File: config.mk
export PLATFORM = asap7
export DESIGN_NAME = reaction_delay_countdown
export DESIGN_NICKNAME = d
export VERILOG_FILES = /design/src/rtl/reaction_delay_countdown.sv
export SDC_FILE = /design/constraint.sdc
export NUM_CORES = 1
export LEC_CHECK = 0
export BUFFER_PORTS_ARGS = -buffer_cell BUFx2_ASAP7_75t_R
export CAP_MARGIN = 40
export CORE_ASPECT_RATIO = 1.2
export CORE_MARGIN = 1.2
export CORE_UTILIZATION = 40
export CORNER = BC
export CTS_CLUSTER_SIZE = 40
export DETAILED_ROUTE_END_ITERATION = 6
export PLACE_DENSITY = 0.65
export SLEW_MARGIN = 20
export SYNTH_ARGS = -nofsm -noshare
export SYNTH_HDL_FRONTEND = slang
export SYNTH_SLANG_ARGS = --single-unit
File: constraint.sdc
# times in ps, capacitances in fF
create_clock -name clk -period 384 [get_ports clk]
set_input_delay 96 -clock clk [delete_from_list [all_inputs] [get_ports clk]]
set_output_delay 96 -clock clk [all_outputs]
set_load 1 [all_outputs]
File: src/rtl/reaction_delay_countdown.sv
// rtl/reaction_delay_countdown.sv - BCD down-counter timing the foreperiod before the reaction stimulus
module reaction_delay_countdown #(
    parameter int          DIGITS    = 3,
    parameter logic [15:0] LFSR_SEED = 16'hACE1,
    parameter int          MIN_MSD   = 1
) (
    input  logic                  clk,
    input  logic                  reset,
    input  logic                  tick,
    input  logic                  start,
    input  logic                  use_fixed,
    input  logic [4*DIGITS-1:0]   preset_bcd,
    input  logic                  ack,
    input  logic                  abort,
    output logic [4*DIGITS-1:0]   bcd,
    output logic                  busy,
    output logic                  stim,
    output logic                  expired,
    output logic                  false_start
);

    localparam int          W    = 4 * DIGITS;
    localparam logic [15:0] SEED = (LFSR_SEED == 16'h0000) ? 16'h0001 : LFSR_SEED;
    localparam logic [3:0]  MSD  = 4'(MIN_MSD);

    typedef enum logic [1:0] {
        ST_IDLE    = 2'd0,
        ST_RUN     = 2'd1,
        ST_EXPIRED = 2'd2
    } state_t;

    state_t         state_q, state_d;
    logic [W-1:0]   bcd_q, bcd_d;
    logic           expired_q, expired_d;
    logic           false_start_q, false_start_d;
    logic [15:0]    lfsr_q, lfsr_d;

    logic [W-1:0]   rand_preset;
    logic [W-1:0]   fixed_preset;
    logic [W-1:0]   bcd_dec;
    logic           bcd_zero;

    assign lfsr_d = {lfsr_q[14:0], lfsr_q[15] ^ lfsr_q[13] ^ lfsr_q[12] ^ lfsr_q[10]};

    // Map raw nibbles to legal BCD digits; random presets fold 10..15 down to 4..9.
    always_comb begin
        logic [3:0] nib;
        rand_preset  = '0;
        fixed_preset = '0;
        nib          = '0;
        for (int k = 0; k < DIGITS; k++) begin
            nib = lfsr_q[4*k +: 4];
            rand_preset[4*k +: 4] = (nib > 4'd9) ? nib - 4'd6 : nib;
            nib = preset_bcd[4*k +: 4];
            fixed_preset[4*k +: 4] = (nib > 4'd9) ? 4'd9 : nib;
        end
        if (rand_preset[W-1 -: 4] < MSD) begin
            rand_preset[W-1 -: 4] = MSD;
        end
    end

    always_comb begin
        logic borrow;
        bcd_dec = bcd_q;
        borrow  = 1'b1;
        for (int k = 0; k < DIGITS; k++) begin
            if (borrow) begin
                if (bcd_q[4*k +: 4] == 4'd0) begin
                    bcd_dec[4*k +: 4] = 4'd9;
                end else begin
                    bcd_dec[4*k +: 4] = bcd_q[4*k +: 4] - 4'd1;
                    borrow            = 1'b0;
                end
            end
        end
    end

    assign bcd_zero = (bcd_q == '0);

    always_comb begin
        state_d       = state_q;
        bcd_d         = bcd_q;
        expired_d     = 1'b0;
        false_start_d = 1'b0;
        if (abort) begin
            state_d = ST_IDLE;
            bcd_d   = '0;
        end else begin
            case (state_q)
                ST_IDLE: begin
                    if (start) begin
                        state_d = ST_RUN;
                        bcd_d   = use_fixed ? fixed_preset : rand_preset;
                    end
                end
                ST_RUN: begin
                    if (ack) begin
                        state_d       = ST_IDLE;
                        false_start_d = 1'b1;
                    end else if (tick) begin
                        if (bcd_zero) begin
                            state_d   = ST_EXPIRED;
                            expired_d = 1'b1;
                        end else begin
                            bcd_d = bcd_dec;
                        end
                    end
                end
                ST_EXPIRED: begin
                    if (ack) begin
                        state_d = ST_IDLE;
                        bcd_d   = '0;
                    end
                end
                default: begin
                    state_d = ST_IDLE;
                    bcd_d   = '0;
                end
            endcase
        end
    end

    always_ff @(posedge clk or posedge reset) begin
        if (reset) begin
            state_q       <= ST_IDLE;
            bcd_q         <= '0;
            expired_q     <= 1'b0;
            false_start_q <= 1'b0;
            lfsr_q        <= SEED;
        end else begin
            state_q       <= state_d;
            bcd_q         <= bcd_d;
            expired_q     <= expired_d;
            false_start_q <= false_start_d;
            lfsr_q        <= lfsr_d;
        end
    end

    assign bcd         = bcd_q;
    assign busy        = (state_q == ST_RUN);
    assign stim        = (state_q == ST_EXPIRED);
    assign expired     = expired_q;
    assign false_start = false_start_q;

endmodule

File: asap7_excerpts/config.mk
# Excerpt of asap7/config.mk
# The design's config.mk overrides what is set with ?=.
export DONT_USE_CELLS          = *x1p*_ASAP7* *xp*_ASAP7*
export DONT_USE_CELLS          += SDF* ICG*
export PLACE_DENSITY ?= 0.60
export MIN_ROUTING_LAYER       ?= M2
export MIN_CLK_ROUTING_LAYER   ?= M4
export MAX_ROUTING_LAYER       ?= M7
File: asap7_excerpts/tech.lef
# Excerpt of asap7/lef/asap7_tech_1x_201209.lef
LAYER M1
  TYPE ROUTING ;
  DIRECTION VERTICAL ;
  PITCH 0.036 ;
  WIDTH 0.018 ;
END M1
LAYER M2
  TYPE ROUTING ;
  DIRECTION HORIZONTAL ;
  WIDTH 0.018 ;
  PITCH 0.045 0.036 ;
END M2
LAYER M3
  TYPE ROUTING ;
  DIRECTION VERTICAL ;
  PITCH 0.036 ;
  WIDTH 0.018 ;
END M3
LAYER M4
  TYPE ROUTING ;
  DIRECTION HORIZONTAL ;
  PITCH 0.048 ;
  WIDTH 0.024 ;
END M4
LAYER M5
  TYPE ROUTING ;
  DIRECTION VERTICAL ;
  PITCH 0.048 ;
  WIDTH 0.024 ;
END M5
LAYER M6
  TYPE ROUTING ;
  DIRECTION HORIZONTAL ;
  PITCH 0.064 ;
  WIDTH 0.032 ;
END M6
LAYER M7
  TYPE ROUTING ;
  DIRECTION VERTICAL ;
  PITCH 0.064 ;
  WIDTH 0.032 ;
  TYPE ROUTING ;
  DIRECTION VERTICAL ;
END M7
# Excerpt of asap7/lef/asap7sc7p5t_28_R_1x_220121a.lef
SITE asap7sc7p5t
  CLASS CORE ;
  SIZE 0.054 BY 0.270 ;
END asap7sc7p5t
File: asap7_excerpts/setRC.tcl
# Excerpt of asap7/setRC.tcl
# kohm/um and fF/um, for estimates until the routed wires are extracted.
set_layer_rc -layer M2 -resistance 4.62311E-02 -capacitance 1.84542E-01
set_layer_rc -layer M3 -resistance 3.63251E-02 -capacitance 1.53955E-01
set_layer_rc -layer M4 -resistance 2.03083E-02 -capacitance 1.89434E-01
set_layer_rc -layer M5 -resistance 1.93005E-02 -capacitance 1.71593E-01
set_layer_rc -layer M6 -resistance 1.18619E-02 -capacitance 1.76146E-01
set_layer_rc -layer M7 -resistance 1.25311E-02 -capacitance 1.47030E-01
set_wire_rc -signal -resistance 3.23151E-02 -capacitance 1.73323E-01
set_wire_rc -clock -resistance 5.13971E-02 -capacitance 1.44549E-01
File: asap7_excerpts/cells.lib
/* Parts of the Liberty data used for synthesis and timing (excerpt, values as in the source). It
   holds, for a selection of cell families, the type with the most instances after synthesis of the
   first run. It also covers part of the worst setup path after layout of the first run. Some of
   that path's arcs have their delay table, in full. The other tables are samples, cut to their
   first index points. Units and nominal conditions, the same in each file, are given once. Other
   cells, attributes and tables are omitted. */
/* asap7/lib/NLDM/asap7sc7p5t_AO_RVT_FF_nldm_211120.lib.gz */
library (asap7sc7p5t_AO_RVT_FF_nldm_211120) {
  delay_model : table_lookup;
  capacitive_load_unit (1,ff);
  leakage_power_unit : "1pW";
  time_unit : "1ps";
  voltage_unit : "1V";
  input_threshold_pct_fall : 50;
  input_threshold_pct_rise : 50;
  nom_temperature : 0;
  nom_voltage : 0.77;
  output_threshold_pct_fall : 50;
  output_threshold_pct_rise : 50;
  slew_lower_threshold_pct_fall : 10;
  slew_lower_threshold_pct_rise : 10;
  slew_upper_threshold_pct_fall : 90;
  slew_upper_threshold_pct_rise : 90;
  operating_conditions (PVT_0P77V_0C) {
    process : 1;
    temperature : 0;
    voltage : 0.77;
  }
  cell (AO21x1_ASAP7_75t_R) {
    area : 0.08748;
    leakage_power () {
      value : 82.0151;
    }
    pin (Y) {
      direction : output;
      function : "(A1 * A2) + (B)";
    }
    pin (A1) {
      direction : input;
      capacitance : 0.620008;
      rise_capacitance : 0.620008;
      fall_capacitance : 0.611597;
    }
    pin (A2) {
      direction : input;
      capacitance : 0.634173;
      rise_capacitance : 0.634173;
      fall_capacitance : 0.634001;
    }
    pin (B) {
      direction : input;
      capacitance : 0.634463;
      rise_capacitance : 0.626818;
      fall_capacitance : 0.634463;
    }
  }
}
/* asap7/lib/NLDM/asap7sc7p5t_INVBUF_RVT_FF_nldm_220122.lib.gz */
library (asap7sc7p5t_INVBUF_RVT_FF_nldm_211120) {
  lu_table_template (delay_template_7x7_x1) {
    variable_1 : input_net_transition;
    variable_2 : total_output_net_capacitance;
  }
  power_lut_template (power_template_7x7_x1) {
    variable_1 : input_transition_time;
    variable_2 : total_output_net_capacitance;
  }
  cell (BUFx2_ASAP7_75t_R) {
    area : 0.0729;
    pin (Y) {
      direction : output;
      function : "A";
      timing () {
        related_pin : "A";
        timing_sense : positive_unate;
        timing_type : combinational;
        cell_rise (delay_template_7x7_x1) {
          index_1 ("5, 10, 20, 40, 80, 160, 320");
          index_2 ("1.44, 2.88, 5.76, 11.52, 23.04, 46.08, 92.16");
          values ( \
            "12.833, 15.1458, 19.2469, 27.0069, 42.2618, 72.6543, 133.354", \
            "14.375, 16.6819, 20.7855, 28.5441, 43.7948, 74.1835, 134.892", \
            "17.1077, 19.4002, 23.4934, 31.2509, 46.5124, 76.8973, 137.61", \
            "20.8177, 23.184, 27.2907, 35.1222, 50.3904, 80.7705, 141.482", \
            "25.6039, 28.1015, 32.3042, 40.0777, 55.4388, 85.8452, 146.558", \
            "31.6728, 34.398, 38.8072, 46.5747, 61.8341, 92.0182, 152.527", \
            "38.4882, 41.6179, 46.4592, 54.3858, 69.8277, 100.137, 160.306" \
          );
        }
      }
    }
    pin (A) {
      direction : input;
      capacitance : 0.577042;
      rise_capacitance : 0.577042;
      fall_capacitance : 0.576706;
    }
  }
  cell (INVx1_ASAP7_75t_R) {
    area : 0.04374;
    leakage_power () {
      value : 32.6162;
    }
    pin (Y) {
      direction : output;
      function : "!A";
      internal_power () {
        related_pin : "A";
        rise_power (power_template_7x7_x1) {
          index_1 ("5, 10, 20");
          index_2 ("0.72, 1.44, 2.88");
          values ( \
            "0.156114, 0.160783, 0.164614", \
            "0.150311, 0.153121, 0.155965", \
            "0.152338, 0.153436, 0.154352" \
          );
        }
      }
    }
    pin (A) {
      direction : input;
      capacitance : 0.683716;
      rise_capacitance : 0.683678;
      fall_capacitance : 0.683716;
    }
  }
}
/* asap7/lib/NLDM/asap7sc7p5t_OA_RVT_FF_nldm_211120.lib.gz */
library (asap7sc7p5t_OA_RVT_FF_nldm_211120) {
  cell (OA21x2_ASAP7_75t_R) {
    area : 0.10206;
    leakage_power () {
      value : 118.393;
    }
    pin (Y) {
      direction : output;
      function : "(A1 * B) + (A2 * B)";
    }
    pin (A1) {
      direction : input;
      capacitance : 0.618357;
      rise_capacitance : 0.61012;
      fall_capacitance : 0.618357;
    }
    pin (A2) {
      direction : input;
      capacitance : 0.64849;
      rise_capacitance : 0.64849;
      fall_capacitance : 0.648421;
    }
    pin (B) {
      direction : input;
      capacitance : 0.636321;
      rise_capacitance : 0.636321;
      fall_capacitance : 0.629252;
    }
  }
}
/* asap7/lib/NLDM/asap7sc7p5t_SIMPLE_RVT_FF_nldm_211120.lib.gz */
library (asap7sc7p5t_SIMPLE_RVT_FF_nldm_250407) {
  lu_table_template (delay_template_7x7) {
    variable_1 : input_net_transition;
    variable_2 : total_output_net_capacitance;
  }
  cell (AND2x2_ASAP7_75t_R) {
    area : 0.08748;
    pin (Y) {
      direction : output;
      function : "(A * B)";
      timing () {
        related_pin : "A";
        timing_sense : positive_unate;
        timing_type : combinational;
        cell_rise (delay_template_7x7) {
          index_1 ("5, 10, 20, 40, 80, 160, 320");
          index_2 ("1.44, 2.88, 5.76, 11.52, 23.04, 46.08, 92.16");
          values ( \
            "14.6598, 17.17, 21.5001, 29.4075, 44.7369, 75.1888, 135.979", \
            "15.6383, 18.1461, 22.4705, 30.3905, 45.7243, 76.1816, 136.974", \
            "17.3846, 19.9057, 24.2429, 32.1739, 47.51, 77.9639, 138.773", \
            "19.8962, 22.4671, 26.8813, 34.9042, 50.2666, 80.7151, 141.524", \
            "23.2849, 25.939, 30.4172, 38.4643, 53.8928, 84.4278, 145.21", \
            "27.1954, 30.0272, 34.6335, 42.7842, 58.2199, 88.7112, 149.591", \
            "30.6448, 33.8535, 38.8418, 47.1981, 62.8445, 93.355, 154.276" \
          );
        }
      }
    }
    pin (A) {
      direction : input;
      capacitance : 0.565527;
      rise_capacitance : 0.565527;
      fall_capacitance : 0.554236;
    }
    pin (B) {
      direction : input;
      capacitance : 0.577011;
      rise_capacitance : 0.576139;
      fall_capacitance : 0.577011;
    }
  }
  cell (NAND2x1_ASAP7_75t_R) {
    area : 0.08748;
    cell_leakage_power : 73.0228;
    leakage_power () {
      value : 73.0228;
    }
    pin (Y) {
      direction : output;
      function : "(!A) + (!B)";
    }
    pin (A) {
      direction : input;
      capacitance : 1.07898;
      rise_capacitance : 1.07898;
      fall_capacitance : 1.04531;
    }
    pin (B) {
      direction : input;
      capacitance : 1.08055;
      rise_capacitance : 1.07894;
      fall_capacitance : 1.08055;
    }
  }
}
/* asap7/lib/NLDM/asap7sc7p5t_SEQ_RVT_FF_nldm_220123.lib */
library (asap7sc7p5t_SEQ_RVT_FF_nldm_220123) {
  lu_table_template (delay_template_7x7) {
    variable_1 : input_net_transition;
    variable_2 : total_output_net_capacitance;
  }
  power_lut_template (passive_power_template_7x1) {
    variable_1 : input_transition_time;
  }
  cell (DFFASRHQNx1_ASAP7_75t_R) {
    area : 0.37908;
    leakage_power () {
      value : 190.671;
    }
    pin (QN) {
      direction : output;
      function : "IQN";
      timing () {
        related_pin : "CLK";
        timing_sense : non_unate;
        timing_type : rising_edge;
        cell_fall (delay_template_7x7) {
          index_1 ("5, 10, 20, 40, 80, 160, 320");
          index_2 ("0.72, 1.44, 2.88, 5.76, 11.52, 23.04, 46.08");
          values ( \
            "36.5224, 40.4407, 46.7566, 56.3899, 71.9257, 99.6584, 153.253", \
            "38.0546, 41.9779, 48.2945, 57.9249, 73.4601, 101.169, 154.744", \
            "40.8568, 44.7739, 51.0991, 60.73, 76.2625, 103.966, 157.508", \
            "45.0069, 48.9207, 55.2367, 64.8754, 80.4174, 108.155, 161.747", \
            "50.5199, 54.4289, 60.7485, 70.3828, 85.9414, 113.695, 167.257", \
            "57.7569, 61.6462, 67.9493, 77.5765, 93.1119, 120.851, 174.49", \
            "66.8251, 70.6945, 76.9778, 86.5942, 102.135, 129.85, 183.41" \
          );
        }
      }
    }
    pin (CLK) {
      direction : input;
      capacitance : 0.503152;
      rise_capacitance : 0.503152;
      fall_capacitance : 0.502958;
      internal_power () {
        when : "(!D * !RESETN * !SETN * !QN)";
        rise_power (passive_power_template_7x1) {
          index_1 ("5, 10");
          values ( \
            "0.3345, 0.32966" \
          );
        }
      }
    }
    pin (D) {
      direction : input;
      capacitance : 0.623429;
      rise_capacitance : 0.623429;
      fall_capacitance : 0.620511;
    }
    pin (RESETN) {
      direction : input;
      capacitance : 0.802909;
      rise_capacitance : 0.802909;
      fall_capacitance : 0.800303;
    }
    pin (SETN) {
      direction : input;
      capacitance : 1.16446;
      rise_capacitance : 1.16211;
      fall_capacitance : 1.16446;
    }
    ff (IQN,IQNN) {
      clear : "!SETN";
      clocked_on : "CLK";
      next_state : "!D";
      preset : "!RESETN";
    }
  }
}
Use of the excerpt's cells after synthesis of the first run
{"cell_type": "INVx1", "count": 40, "area_um2": 1.750}
{"cell_type": "DFFASRHQNx1", "count": 32, "area_um2": 12.131}
{"cell_type": "AO21x1", "count": 12, "area_um2": 1.050}
{"cell_type": "NAND2x1", "count": 12, "area_um2": 1.050}
{"cell_type": "OA21x2", "count": 11, "area_um2": 1.123}
{"cell_type": "AND2x2", "count": 5, "area_um2": 0.437}
{"cell_type": "BUFx2", "count": 2, "area_um2": 0.146}
{"cell_type": "types not in the excerpt (31)", "count": 95, "area_um2": 11.285}
{"cell_type": "total", "count": 209, "area_um2": 28.970}

Cell delays on the worst setup path of the routed design of the first run
With extracted wires. A load is pins plus wire; the timer also models wire resistance, so a delay can differ from the table's value at that load.
{"block": "layout_launch", "path_type": "reg2out", "launch_clk_at_ps": 37.9}
{"cell_type": "DFFASRHQNx1", "pins": "CLK to QN", "edges": "rise to fall", "input_wire_delay_ps": 0.0, "input_slew_ps": 22.8, "fanout": 9, "load_cap_fF": 7.76, "cell_delay_ps": 66.1}
{"cell_type": "INVx1", "pins": "A to Y", "edges": "fall to rise", "input_wire_delay_ps": 0.9, "input_slew_ps": 52.6, "fanout": 2, "load_cap_fF": 1.39, "cell_delay_ps": 16.7}
{"cell_type": "AND2x2", "pins": "A to Y", "edges": "rise to rise", "input_wire_delay_ps": 0.1, "input_slew_ps": 20.3, "fanout": 1, "load_cap_fF": 0.60, "cell_delay_ps": 15.9}
{"cell_type": "BUFx2", "pins": "A to Y", "edges": "rise to rise", "input_wire_delay_ps": 0.0, "input_slew_ps": 7.0, "fanout": 1, "load_cap_fF": 1.13, "cell_delay_ps": 12.9}
{"block": "layout_path_end", "arrival_ps": 150.6, "required_ps": 288.0, "setup_slack_ps": 137.4}

==> flow_results.xml, run 1 <==
<?xml version="1.0" encoding="UTF-8"?>
<metrics>
  <group name="die">
    <metric name="chipHeight" unit="um">11.72</metric>
    <metric name="top_level_ports" unit="">35</metric>
    <metric name="initial_core_util" unit="%">42.11</metric>
    <metric name="core-area" unit="sq um">68.80</metric>
    <metric name="rows" unit="">33</metric>
    <metric name="die_area" unit="sq um">119.2</metric>
    <metric name="die_boundary_width" unit="um">10.17</metric>
  </group>
  <group name="worst_setup_path">
    <metric name="crit_required" unit="ps">288</metric>
    <metric name="r2r_slack" unit="ps">154</metric>
    <metric name="critical_path.endpoint_type" unit="">output pin</metric>
    <metric name="critPathLaunchType" unit="">register</metric>
    <metric name="crit_type" unit="">reg -&gt; out</metric>
    <metric name="largest_fanout_on_the_critical_path" unit="">9</metric>
    <metric name="worst-endpoint-arrival" unit="ps">151</metric>
  </group>
  <group name="global_route">
    <metric name="globalRouteTotalUtil" unit="%">5.776</metric>
    <metric name="pin_count_of_the_biggest_net_entering_global_routing" unit="">20</metric>
    <metric name="grt_remaining_overflow" unit="">0</metric>
    <metric name="first_global_vias" unit="">1887</metric>
    <metric name="grt_pass1_wl" unit="um">873</metric>
  </group>
  <group name="synthesis">
    <metric name="synth_cell_type_count" unit="">38</metric>
    <metric name="syn-cell-area" unit="sq um">28.97</metric>
    <metric name="synth_sequential_area_ratio" unit="%">41.87</metric>
    <metric name="synthArstFlopShare" unit="%">100.0</metric>
    <metric name="synthFlopType" unit="">DFFASRHQNx1</metric>
    <metric name="avgSynthCellArea" unit="sq um">0.1386</metric>
    <metric name="synth_top_area_share" unit="%">41.87</metric>
    <metric name="yosysTopAreaCell" unit="">DFFASRHQNx1</metric>
    <metric name="synth_cells" unit="">209</metric>
    <metric name="yosys_warnings" unit="">1</metric>
    <metric name="synth-seq-cells" unit="">32</metric>
    <metric name="synth.top_cells.by_area" unit="">DFFASRHQNx1 42%, INVx1 6.0%, OA21x2 3.9%</metric>
  </group>
  <group name="drt">
    <metric name="routed_wirelength" unit="um">544</metric>
    <metric name="drt.antenna.violating_nets" unit="">0</metric>
    <metric name="drtPass1Iterations" unit="">4</metric>
    <metric name="viasPerCell" unit="">5.994</metric>
    <metric name="detail_route.iter0.violations" unit="">20</metric>
    <metric name="final_routed_wire_length_divided_by_cell_count" unit="um">1.600</metric>
    <metric name="post-route-drc-count" unit="">0</metric>
    <metric name="num_vias" unit="">2038</metric>
  </group>
  <group name="timing">
    <metric name="worst_clock_skew" unit="ps">3.017</metric>
    <metric name="timing.max_slew.rel_slack" unit="%">57.95</metric>
    <metric name="tightest_slew" unit="ps">134.6</metric>
    <metric name="finalCriticalPeriod" unit="ps">246.6</metric>
    <metric name="rsz0062_at_grt" unit="">false</metric>
    <metric name="totalNegativeSetupSlack" unit="ps">0</metric>
    <metric name="finalHoldViolCount" unit="">0</metric>
    <metric name="setup_viol" unit="">0</metric>
    <metric name="final_max_slew_viol_count" unit="">0</metric>
    <metric name="post-route-period-util" unit="%">64.23</metric>
    <metric name="max_freq" unit="MHz">4055</metric>
    <metric name="fin_ws" unit="ps">137.4</metric>
  </group>
  <group name="pwr">
    <metric name="worst_ir_drop_vdd" unit="uV">1722</metric>
    <metric name="pwr_density_cell" unit="nW/um^2">7656</metric>
    <metric name="p_leak" unit="nW">15.72</metric>
  </group>
  <group name="finish">
    <metric name="fillCellCount" unit="">402</metric>
    <metric name="insertedDiodeCount" unit="">0</metric>
    <metric name="seqCellArea" unit="sq um">12.13</metric>
    <metric name="layout-drive-gt1-share" unit="%">30.29</metric>
    <metric name="final_cell_count_no_fill" unit="">340</metric>
    <metric name="area_growth_syn_to_layout" unit="%">19.18</metric>
    <metric name="post-route-util" unit="%">50.18</metric>
    <metric name="area_taken_by_multi_input_logic_gates" unit="sq um">14.00</metric>
    <metric name="design.final.nets" unit="">292</metric>
  </group>
  <group name="clock_tree">
    <metric name="clkSinkCount" unit="">32</metric>
    <metric name="cts_setup_buffers" unit="">0</metric>
    <metric name="clkTransAtPathRegs" unit="ps">23</metric>
    <metric name="cts-hold-fix-buffers" unit="">0</metric>
    <metric name="numCtsBuffers" unit="">5</metric>
    <metric name="post_cts_resized" unit="">0</metric>
    <metric name="ctsLongestPathBuffers" unit="">2</metric>
    <metric name="cts_max_level" unit="">2</metric>
    <metric name="insertion_delay" unit="ps">38</metric>
    <metric name="tritoncts_clock_tree" unit="">built</metric>
    <metric name="clock-root-buffer" unit="">BUFx2</metric>
  </group>
  <group name="hold_path">
    <metric name="holdCritPathClass" unit="">reg -&gt; reg</metric>
  </group>
  <group name="outcome">
    <metric name="outcome" unit="">finished clean</metric>
  </group>
  <group name="placement">
    <metric name="gp_routability_congestion" unit="">0.5687</metric>
    <metric name="post-place-ws" unit="ps">108.6</metric>
    <metric name="port_buffers" unit="">34</metric>
    <metric name="dp.final_hpwl" unit="um">430.2</metric>
    <metric name="post-place-cells" unit="">332</metric>
  </group>
  <group name="run">
    <metric name="cap_violations" unit="">0</metric>
  </group>
</metrics>
==> worst max-delay path, stage by stage, from the launching register on <==
cell and delay (ps):
DFFASRHQNx1 66, INVx1 17, AND2x2 16, BUFx2 13
==> per-layer routing <==
metal	vias up	track usage, %	routed length (um)
M1	809	-	-
M2	1115	12.61	200
M3	89	11.05	261
M4	25	1.880	52
M5	0	2.834	29
M6	0	0	0
M7	-	0	0
==> cell type report <==
cell class	count	area share (%)
Clock buffer	8	1.985
Tie cell	32	4.054
Timing Repair Buffer	35	7.432
Inverter	41	5.279
Multi-Input combinational cell	126	40.54
Tap cell	66	5.574
Sequential cell	32	35.14
==> report_power, final <==
group          switching, W  leakage, nW  internal, W
Clock             0.0000411        0.457    0.0000357
Combinational     0.0000469         12.0    0.0000406
Sequential        0.0000140         3.29    0.0000859
Total              0.000102         15.7     0.000162
==> stage by stage <==
| step | cell area (sq um) | power [W] | hold slack, ps |
|---|---|---|---|
| 5_1_grt | 34.53 | 0.0002751 | 31.45 |
| 3_5_place_dp | 33.84 | 0.0001904 | 31.83 |
| 3_3_place_gp | 33.84 | 0.0001903 | 31.28 |
| 4_1_cts | 34.53 | 0.0002663 | 32.14 |
| 6_report | 34.53 | 0.0002643 | 31.55 |
| 2_1_floorplan | 30.33 | 0.0001757 | 30.83 |
==> synthesized netlist by cell type, types with 3 or more instances <==
master	number
OA21x2	11
OA211x2	5
AND4x1	3
AOI21x1	5
INVx1	40
AO32x1	6
AND3x1	11
XNOR2x2	4
AOI22x1	3
NOR2x1	6
XOR2x2	4
OR3x1	10
AO21x1	12
BUFx4f	3
OAI22x1	7
OAI21x1	6
AND2x2	5
DFFASRHQNx1	32
NAND2x1	12
==> flip-flops by register name, indices dropped and copies added, names as in the netlist <==
signal       cells
state_q          2
false_start      1
expired          1
bcd             12
lfsr_q          16
==> worst paths after layout <==
path	startpoint	end	cells after the start
worst max-delay path	state_q[0]$_DFFE_PP0P_	busy	3
worst min-delay path	lfsr_q[14]$_DFF_PP0_	lfsr_q[15]$_DFF_PP1_	1
worst max register to register	state_q[0]$_DFFE_PP0P_	bcd[0]$_DFFE_PP0P_	5
worst min register to register	lfsr_q[14]$_DFF_PP0_	lfsr_q[15]$_DFF_PP1_	1
max in group asynchronous	reset	bcd[11]$_DFFE_PP0P_	3
min in group asynchronous	reset	bcd[8]$_DFFE_PP0P_	2
==> cell families after synthesis <==
group	Yosys count	share of synthesized area (%)
other cells	1	0.1510
xor+xnor	8	4.429
compound gates	62	25.36
buf+inv	50	9.663
flops	32	41.87
simple gates	56	18.52
==> layout by cell type (no fill, tap or decap), drive strengths merged <==
cell type	count
BUF	43
INV	41
DFFASRHQN	32
TIEHI	32
AO21	13
NAND2	12
OR3	12
AND3	11
OA21	11
OAI22	7
OAI21	6
NOR2	6
AO32	6
OA211	5
AND2	5
AOI21	5
XOR2	4
XNOR2	4
AND4	4
AOI22	3
AND5	3
OR2	2
AO22	2
AOI211	1
AO31	1
AO211	1
NAND3	1
OA33	1
Power figures use the tool's default switching activity.
==> run 2, diff against run 1 <==
==> constraint.sdc (replaced) <==
# times in ps, capacitances in fF
create_clock -name clk -period 260 [get_ports clk]
set_input_delay 65 -clock clk [delete_from_list [all_inputs] [get_ports clk]]
set_output_delay 65 -clock clk [all_outputs]
set_load 1 [all_outputs]
==> flow_results.xml, run 2 (synthesis gave the netlist of run 1 again) <==
<?xml version="1.0" encoding="UTF-8"?>
<metrics>
  <group name="drt">
    <metric name="drt.antenna.violating_nets" unit="">0</metric>
    <metric name="final_routed_wire_length_divided_by_cell_count" unit="um">1.630</metric>
    <metric name="detail_route.iter0.violations" unit="">21</metric>
    <metric name="routed_wirelength" unit="um">559</metric>
    <metric name="drtPass1Iterations" unit="">3</metric>
    <metric name="post-route-drc-count" unit="">0</metric>
    <metric name="num_vias" unit="">2117</metric>
    <metric name="viasPerCell" unit="">6.172</metric>
  </group>
  <group name="hold_path">
    <metric name="holdCritPathClass" unit="">reg -&gt; reg</metric>
  </group>
  <group name="clock_tree">
    <metric name="clkTransAtPathRegs" unit="ps">22</metric>
    <metric name="ctsLongestPathBuffers" unit="">2</metric>
    <metric name="tritoncts_clock_tree" unit="">built</metric>
    <metric name="insertion_delay" unit="ps">37</metric>
    <metric name="cts_max_level" unit="">2</metric>
    <metric name="clkSinkCount" unit="">32</metric>
    <metric name="numCtsBuffers" unit="">5</metric>
    <metric name="post_cts_resized" unit="">0</metric>
    <metric name="cts-hold-fix-buffers" unit="">0</metric>
    <metric name="clock-root-buffer" unit="">BUFx2</metric>
    <metric name="cts_setup_buffers" unit="">0</metric>
  </group>
  <group name="finish">
    <metric name="highest_count_cells_in_the_layout_ignoring_fill_and_taps" unit="">40 x INVx1, 40 x BUFx2, 32 x DFFASRHQNx1, 32 x TIEHIx1</metric>
    <metric name="insertedDiodeCount" unit="">0</metric>
    <metric name="layout-drive-gt1-share" unit="%">31.05</metric>
    <metric name="largest_register_ff_count" unit="">16</metric>
    <metric name="registers.top_by_ff_count" unit="">lfsr_q</metric>
    <metric name="area_growth_syn_to_layout" unit="%">20.33</metric>
    <metric name="cell_area_after_layout" unit="sq um">34.86</metric>
    <metric name="fillCellCount" unit="">395</metric>
    <metric name="design.final.nets" unit="">296</metric>
  </group>
  <group name="timing">
    <metric name="whs" unit="ps">30.73</metric>
    <metric name="tightest_slew" unit="ps">103.7</metric>
    <metric name="timing.max_slew.rel_slack" unit="%">67.60</metric>
    <metric name="post-route-period-util" unit="%">82.88</metric>
    <metric name="setup_viol" unit="">0</metric>
    <metric name="finalHoldViolCount" unit="">0</metric>
    <metric name="max_freq" unit="MHz">4641</metric>
    <metric name="finalCriticalPeriod" unit="ps">215.5</metric>
    <metric name="rsz0062_at_grt" unit="">false</metric>
    <metric name="final_max_slew_viol_count" unit="">0</metric>
    <metric name="worst_clock_skew" unit="ps">2.962</metric>
    <metric name="totalNegativeSetupSlack" unit="ps">0</metric>
  </group>
  <group name="worst_setup_path">
    <metric name="critical_path.endpoint_type" unit="">output pin</metric>
    <metric name="slowest_delay" unit="ps">66</metric>
    <metric name="crit_slowest_cell" unit="">DFFASRHQNx1</metric>
    <metric name="crit_type" unit="">reg -&gt; out</metric>
    <metric name="cp_cell_sequence" unit="">INVx1, AND2x2, BUFx2</metric>
    <metric name="worst-endpoint-arrival" unit="ps">150</metric>
    <metric name="crit_required" unit="ps">195</metric>
    <metric name="critPathLaunchType" unit="">register</metric>
    <metric name="largest_fanout_on_the_critical_path" unit="">9</metric>
  </group>
  <group name="global_route">
    <metric name="pin_count_of_the_biggest_net_entering_global_routing" unit="">15</metric>
    <metric name="first_global_vias" unit="">1950</metric>
    <metric name="grt_remaining_overflow" unit="">0</metric>
    <metric name="globalRouteTotalUtil" unit="%">5.922</metric>
    <metric name="grt_pass1_wl" unit="um">894</metric>
  </group>
  <group name="die">
    <metric name="die_boundary_width" unit="um">10.17</metric>
    <metric name="die_area" unit="sq um">119.2</metric>
    <metric name="core-area" unit="sq um">68.80</metric>
    <metric name="chipHeight" unit="um">11.72</metric>
    <metric name="rows" unit="">33</metric>
    <metric name="initial_core_util" unit="%">42.11</metric>
    <metric name="top_level_ports" unit="">35</metric>
  </group>
  <group name="outcome">
    <metric name="outcome" unit="">finished clean</metric>
  </group>
  <group name="run">
    <metric name="cap_violations" unit="">0</metric>
  </group>
  <group name="placement">
    <metric name="gp_routability_congestion" unit="">0.5574</metric>
    <metric name="port_buffers" unit="">34</metric>
    <metric name="placement.cell_area" unit="sq um">34.19</metric>
    <metric name="dp.final_hpwl" unit="um">454.8</metric>
  </group>
  <group name="pwr">
    <metric name="pwr_density_cell" unit="nW/um^2">11360</metric>
    <metric name="worst_ir_drop_vdd" unit="uV">2935</metric>
    <metric name="p_leak" unit="nW">16.05</metric>
  </group>
</metrics>
run 2: cell types whose count changed in the layout (fill, tap and decap cells not counted), sizes merged:
cell / delta
BUF: +3
run 2: power breakdown:
group	total [W]	switching (W)	internal, W
sequential	0.000147	0.0000205	0.000127
clock	0.000117	0.0000605	0.0000566
combinational	0.000132	0.0000702	0.0000614
run 2: per-stage QoR:
step	utilization, %	instances	total power (W)	worst slack (ps)
after floorplan	-	240	0.0002594	61.26
after global placement	49.69	336	0.0002829	48.52
after detailed placement	49.69	336	0.0002832	47.98
after CTS	50.67	343	0.0003992	43.05
after global routing	50.67	343	0.0004122	35.96
final	50.67	343	0.0003960	44.52
run 2: layout make-up:
cell class              instances  area, sq um  area share [%]
repair buffers                 39        2.916           8.365
clock buffers                   7       0.6707           1.924
inverters                      41        1.823           5.228
multi-input cells             126        14.00           40.15
well taps                      66        1.925           5.521
flip-flops and latches         32        12.13           34.80
tie cells                      32        1.400           4.015
run 2: worst max-delay path: cells and delay by family (launching register included):
family	cells	cell delay [ps]
buf+inv	2	30
simple gates	1	16
flops	1	66
run 2: routing by layer:
layer	track usage (%)	wire length [um]	up-vias	share of wire [%]
M7	0	0	-	0
M1	-	-	816	-
M4	1.985	52	26	9.3
M2	12.10	201	1168	36
M5	2.694	29	0	5.2
M6	0	0	0	0
M3	12.13	275	107	49
run 2: worst paths after layout:
| kind | startpoint | endpoint | slack, ps | cells past startpoint |
|---|---|---|---|---|
| worst min-delay path | lfsr_q[14]$_DFF_PP0_ | lfsr_q[15]$_DFF_PP1_ | 31 | 1 |
| worst max-delay path | state_q[0]$_DFFE_PP0P_ | busy | 45 | 3 |
| min in group asynchronous | reset | lfsr_q[1]$_DFF_PP0_ | 48 | 2 |
| max in group asynchronous | reset | lfsr_q[4]$_DFF_PP0_ | 152 | 3 |
| worst max register to register | bcd[1]$_DFFE_PP0P_ | bcd[11]$_DFFE_PP0P_ | 60 | 5 |
| worst min register to register | lfsr_q[14]$_DFF_PP0_ | lfsr_q[15]$_DFF_PP1_ | 31 | 1 |
==> run 3, diff against run 2 <==
--- a/config.mk
+++ b/config.mk
@@ -5,6 +5,7 @@
 export SDC_FILE = /design/constraint.sdc
 export NUM_CORES = 1
 export LEC_CHECK = 0
+export ABC_AREA = 1
 export BUFFER_PORTS_ARGS = -buffer_cell BUFx2_ASAP7_75t_R
 export CAP_MARGIN = 40
 export CORE_ASPECT_RATIO = 1.2
@@ -13,7 +14,7 @@
 export CORNER = BC
 export CTS_CLUSTER_SIZE = 40
 export DETAILED_ROUTE_END_ITERATION = 6
-export PLACE_DENSITY = 0.65
+export PLACE_DENSITY = 0.67
 export SLEW_MARGIN = 20
 export SYNTH_ARGS = -nofsm -noshare
 export SYNTH_HDL_FRONTEND = slang
==> constraint.sdc (replaced) <==
# times in ps, capacitances in fF
create_clock -name clk -period 170 [get_ports clk]
set_input_delay 42.5 -clock clk [delete_from_list [all_inputs] [get_ports clk]]
set_output_delay 42.5 -clock clk [all_outputs]
set_load 1 [all_outputs]
==> flow_results.xml, run 3 <==
<?xml version="1.0" encoding="UTF-8"?>
<metrics>
  <group name="synthesis">
    <metric name="synthArstFlopShare" unit="%">100.0</metric>
    <metric name="yosysTopAreaCell" unit="">DFFASRHQNx1</metric>
    <metric name="yosys_warnings" unit="">1</metric>
    <metric name="synth_sequential_area_ratio" unit="%">36.38</metric>
    <metric name="synth_top_cells_by_count" unit="">38 x INVx1, 32 x DFFASRHQNx1, 32 x OAI21x1, 27 x NAND2x1, 18 x NOR2x1</metric>
    <metric name="synth_cell_type_count" unit="">30</metric>
    <metric name="synth_top_area_share" unit="%">36.38</metric>
    <metric name="synth.most_common_cell" unit="">INVx1</metric>
    <metric name="synthFlopType" unit="">DFFASRHQNx1</metric>
    <metric name="synth.top_cells.by_area" unit="">DFFASRHQNx1 36%, OAI21x1 11%, NAND2x1 7.1%</metric>
    <metric name="avgSynthCellArea" unit="sq um">0.1367</metric>
    <metric name="syn-cell-area" unit="sq um">33.34</metric>
    <metric name="synth_cells" unit="">244</metric>
    <metric name="synth-seq-cells" unit="">32</metric>
  </group>
  <group name="clock_tree">
    <metric name="cts-hold-fix-buffers" unit="">0</metric>
    <metric name="numCtsBuffers" unit="">5</metric>
    <metric name="insertion_delay" unit="ps">38</metric>
    <metric name="clkTransAtPathRegs" unit="ps">24</metric>
    <metric name="tritoncts_clock_tree" unit="">built</metric>
    <metric name="ctsLongestPathBuffers" unit="">2</metric>
    <metric name="cts_max_level" unit="">2</metric>
    <metric name="clkSinkCount" unit="">32</metric>
    <metric name="clock-root-buffer" unit="">BUFx2</metric>
  </group>
  <group name="finish">
    <metric name="seqCellArea" unit="sq um">12.13</metric>
    <metric name="fillCellCount" unit="">454</metric>
    <metric name="highest_count_cells_in_the_layout_ignoring_fill_and_taps" unit="">68 x BUFx3, 32 x OAI21x1, 32 x DFFASRHQNx1, 32 x TIEHIx1, 31 x BUFx2</metric>
    <metric name="registers.top_by_ff_count" unit="">lfsr_q</metric>
    <metric name="largest_register_ff_count" unit="">16</metric>
    <metric name="area_growth_syn_to_layout" unit="%">40.67</metric>
    <metric name="layout-drive-gt1-share" unit="%">44.27</metric>
    <metric name="design.final.nets" unit="">402</metric>
    <metric name="final_common_cell" unit="">BUFx3</metric>
    <metric name="area_taken_by_multi_input_logic_gates" unit="sq um">18.30</metric>
    <metric name="post-route-util" unit="%">58.41</metric>
    <metric name="insertedDiodeCount" unit="">0</metric>
  </group>
  <group name="die">
    <metric name="die_boundary_width" unit="um">10.73</metric>
    <metric name="top_level_ports" unit="">35</metric>
    <metric name="initial_core_util" unit="%">41.52</metric>
    <metric name="die_area" unit="sq um">133.1</metric>
    <metric name="core-area" unit="sq um">80.31</metric>
    <metric name="rows" unit="">36</metric>
    <metric name="chipHeight" unit="um">12.40</metric>
  </group>
  <group name="global_route">
    <metric name="grt_pass1_wl" unit="um">1104</metric>
    <metric name="first_global_vias" unit="">2507</metric>
    <metric name="grt_remaining_overflow" unit="">0</metric>
    <metric name="globalRouteTotalUtil" unit="%">6.432</metric>
    <metric name="pin_count_of_the_biggest_net_entering_global_routing" unit="">16</metric>
  </group>
  <group name="run">
    <metric name="cap_violations" unit="">0</metric>
  </group>
  <group name="worst_setup_path">
    <metric name="largest_fanout_on_the_critical_path" unit="">7</metric>
    <metric name="crit_type" unit="">reg -&gt; reg</metric>
    <metric name="critPathLaunchType" unit="">register</metric>
    <metric name="timing.critical_path.buf_inv" unit="">2</metric>
    <metric name="critical_path.endpoint_type" unit="">register</metric>
    <metric name="worst-endpoint-arrival" unit="ps">215</metric>
    <metric name="slowest_delay" unit="ps">60</metric>
    <metric name="crit_required" unit="ps">194</metric>
    <metric name="worstSetupStartpoint" unit="">state_q[1]$_DFFE_PP0P_</metric>
    <metric name="critical_path.reg2reg.endpoint" unit="">bcd[4]$_DFFE_PP0P_</metric>
    <metric name="worst_path_dominant_cell_family" unit="">simple AND/OR/NAND/NOR gates</metric>
    <metric name="timing.rr.start" unit="">state_q[1]$_DFFE_PP0P_</metric>
    <metric name="r2r.worst_path.cells" unit="">9</metric>
    <metric name="r2r_slack" unit="ps">-21</metric>
    <metric name="crit_slowest_cell" unit="">DFFASRHQNx1</metric>
    <metric name="cp_cell_sequence" unit="">NOR2x1, NAND2x1, BUFx3, OAI21x1, NOR3x2, NAND2x2, BUFx6f, OAI21x1, NAND2x1</metric>
  </group>
  <group name="timing">
    <metric name="tightest_slew" unit="ps">95.55</metric>
    <metric name="worst_clock_skew" unit="ps">3.844</metric>
    <metric name="max_freq" unit="MHz">5234</metric>
    <metric name="finalCriticalPeriod" unit="ps">191.1</metric>
    <metric name="fin_ws" unit="ps">-21.06</metric>
    <metric name="totalNegativeSetupSlack" unit="ps">-249.6</metric>
    <metric name="rsz0062_at_grt" unit="">true</metric>
    <metric name="finalHoldViolCount" unit="">0</metric>
    <metric name="timing.max_slew.rel_slack" unit="%">70.14</metric>
    <metric name="setup_viol" unit="">15</metric>
    <metric name="post-route-period-util" unit="%">112.4</metric>
    <metric name="final_max_slew_viol_count" unit="">0</metric>
  </group>
  <group name="drt">
    <metric name="viasPerCell" unit="">5.421</metric>
    <metric name="detail_route.iter0.violations" unit="">31</metric>
    <metric name="post-route-drc-count" unit="">0</metric>
    <metric name="drt.antenna.violating_nets" unit="">0</metric>
    <metric name="final_routed_wire_length_divided_by_cell_count" unit="um">1.419</metric>
    <metric name="routed_wirelength" unit="um">647</metric>
    <metric name="drtPass1Iterations" unit="">3</metric>
    <metric name="num_vias" unit="">2472</metric>
  </group>
  <group name="pwr">
    <metric name="pwr_density_cell" unit="nW/um^2">32150</metric>
    <metric name="p_leak" unit="nW">27.56</metric>
    <metric name="worst_ir_drop_vdd" unit="uV">9202</metric>
  </group>
  <group name="outcome">
    <metric name="outcome" unit="">finished, violations left</metric>
    <metric name="failing_checks" unit="">setup timing</metric>
  </group>
  <group name="hold_path">
    <metric name="holdCritPathClass" unit="">in -&gt; async</metric>
  </group>
  <group name="placement">
    <metric name="gp_routability_congestion" unit="">0.5730</metric>
    <metric name="port_buffers" unit="">34</metric>
    <metric name="dp.final_hpwl" unit="um">544.1</metric>
  </group>
</metrics>
==> run 3: cell types whose count changed after synthesis, sizes merged, moves of 5 or more <==
| cell | change |
|---|---|
| NAND3 | +10 |
| OA21 | -6 |
| NAND2 | +22 |
| AO32 | -6 |
| NOR3 | +5 |
| OAI21 | +26 |
| INV | +5 |
| OR3 | -11 |
| OAI22 | -6 |
| NOR2 | +16 |
==> run 3: through the flow <==
stage                     total power, W  instance area [sq um]  hold WS [ps]  worst slack [ps]  cells
after global routing            0.001565                  46.90         18.83            -27.38    456
after detailed placement        0.001107                  43.05         32.40            -23.81    425
after floorplan                0.0007991                  34.72         30.83            -35.30    275
after CTS                       0.001427                  45.49         19.95            -20.97    444
after global placement          0.001103                  43.05         31.59            -21.33    425
final                           0.001508                  46.90         19.78            -21.06    456
==> run 3: area by class of cell <==
cell class / count / area share (%)
tap: 72 / 4.476
clock buffer: 8 / 2.145
tie: 32 / 2.984
timing repair buffer: 106 / 20.45
sequential: 32 / 25.86
multi-input combinational: 160 / 39.01
inverter: 46 / 5.067
==> run 3: cells by family (layout without fill, tap and decap cells) <==
kind of cell | Yosys count | after routing | synth area share [%]
AOI/OAI and AO/OA | 58 | 58 | 19.20
xor gates and xnor gates | 9 | 9 | 4.329
buffers and inverters | 51 | 160 | 8.964
DFF | 32 | 32 | 36.38
other | 1 | 32 | 0.1312
and+or+nand+nor | 93 | 93 | 31.00
==> run 3: power by group <==
| group | internal (W) | total, W | switching, W |
|---|---|---|---|
| combinational | 0.000514 | 0.000995 | 0.000481 |
| clock | 0.000145 | 0.000244 | 0.0000989 |
| sequential | 0.000240 | 0.000270 | 0.0000298 |
| total | 0.000899 | 0.00151 | 0.000609 |
==> run 3: worst max-delay path by stage <==
stage	to	slack, ps	cells after the start
3_3_place_gp	bcd[5]$_DFFE_PP0P_	-21	9
5_1_grt	bcd[5]$_DFFE_PP0P_	-27	8
4_1_cts	bcd[4]$_DFFE_PP0P_	-21	10
3_5_place_dp	bcd[5]$_DFFE_PP0P_	-24	9
2_1_floorplan	bcd[5]$_DFFE_PP0P_	-35	9
6_report	bcd[4]$_DFFE_PP0P_	-21	9
==> run 3: routing by layer <==
| metal | routed length, um | vias up | GRT usage (%) |
|---|---|---|---|
| M1 | - | 1018 | - |
| M2 | 239 | 1336 | 14.04 |
| M3 | 337 | 97 | 13.69 |
| M4 | 50 | 21 | 1.946 |
| M5 | 20 | 0 | 1.572 |
| M6 | 0 | 0 | 0 |
| M7 | 0 | - | 0 |
==> run 3: worst register-to-register path, delay by kind of cell (launching register included) <==
kind | cells | stage delay, ps
flip-flops | 1 | 60
AO/OA/AOI/OAI | 2 | 18
AND/OR/NAND/NOR | 5 | 65
buffers and inverters | 2 | 34
==> run 3: what timing repair did <==
action,in CTS,in global routing
resized for setup,13,16
pin swaps,18,16
setup endpoints to repair,25,29
setup buffers,13,12
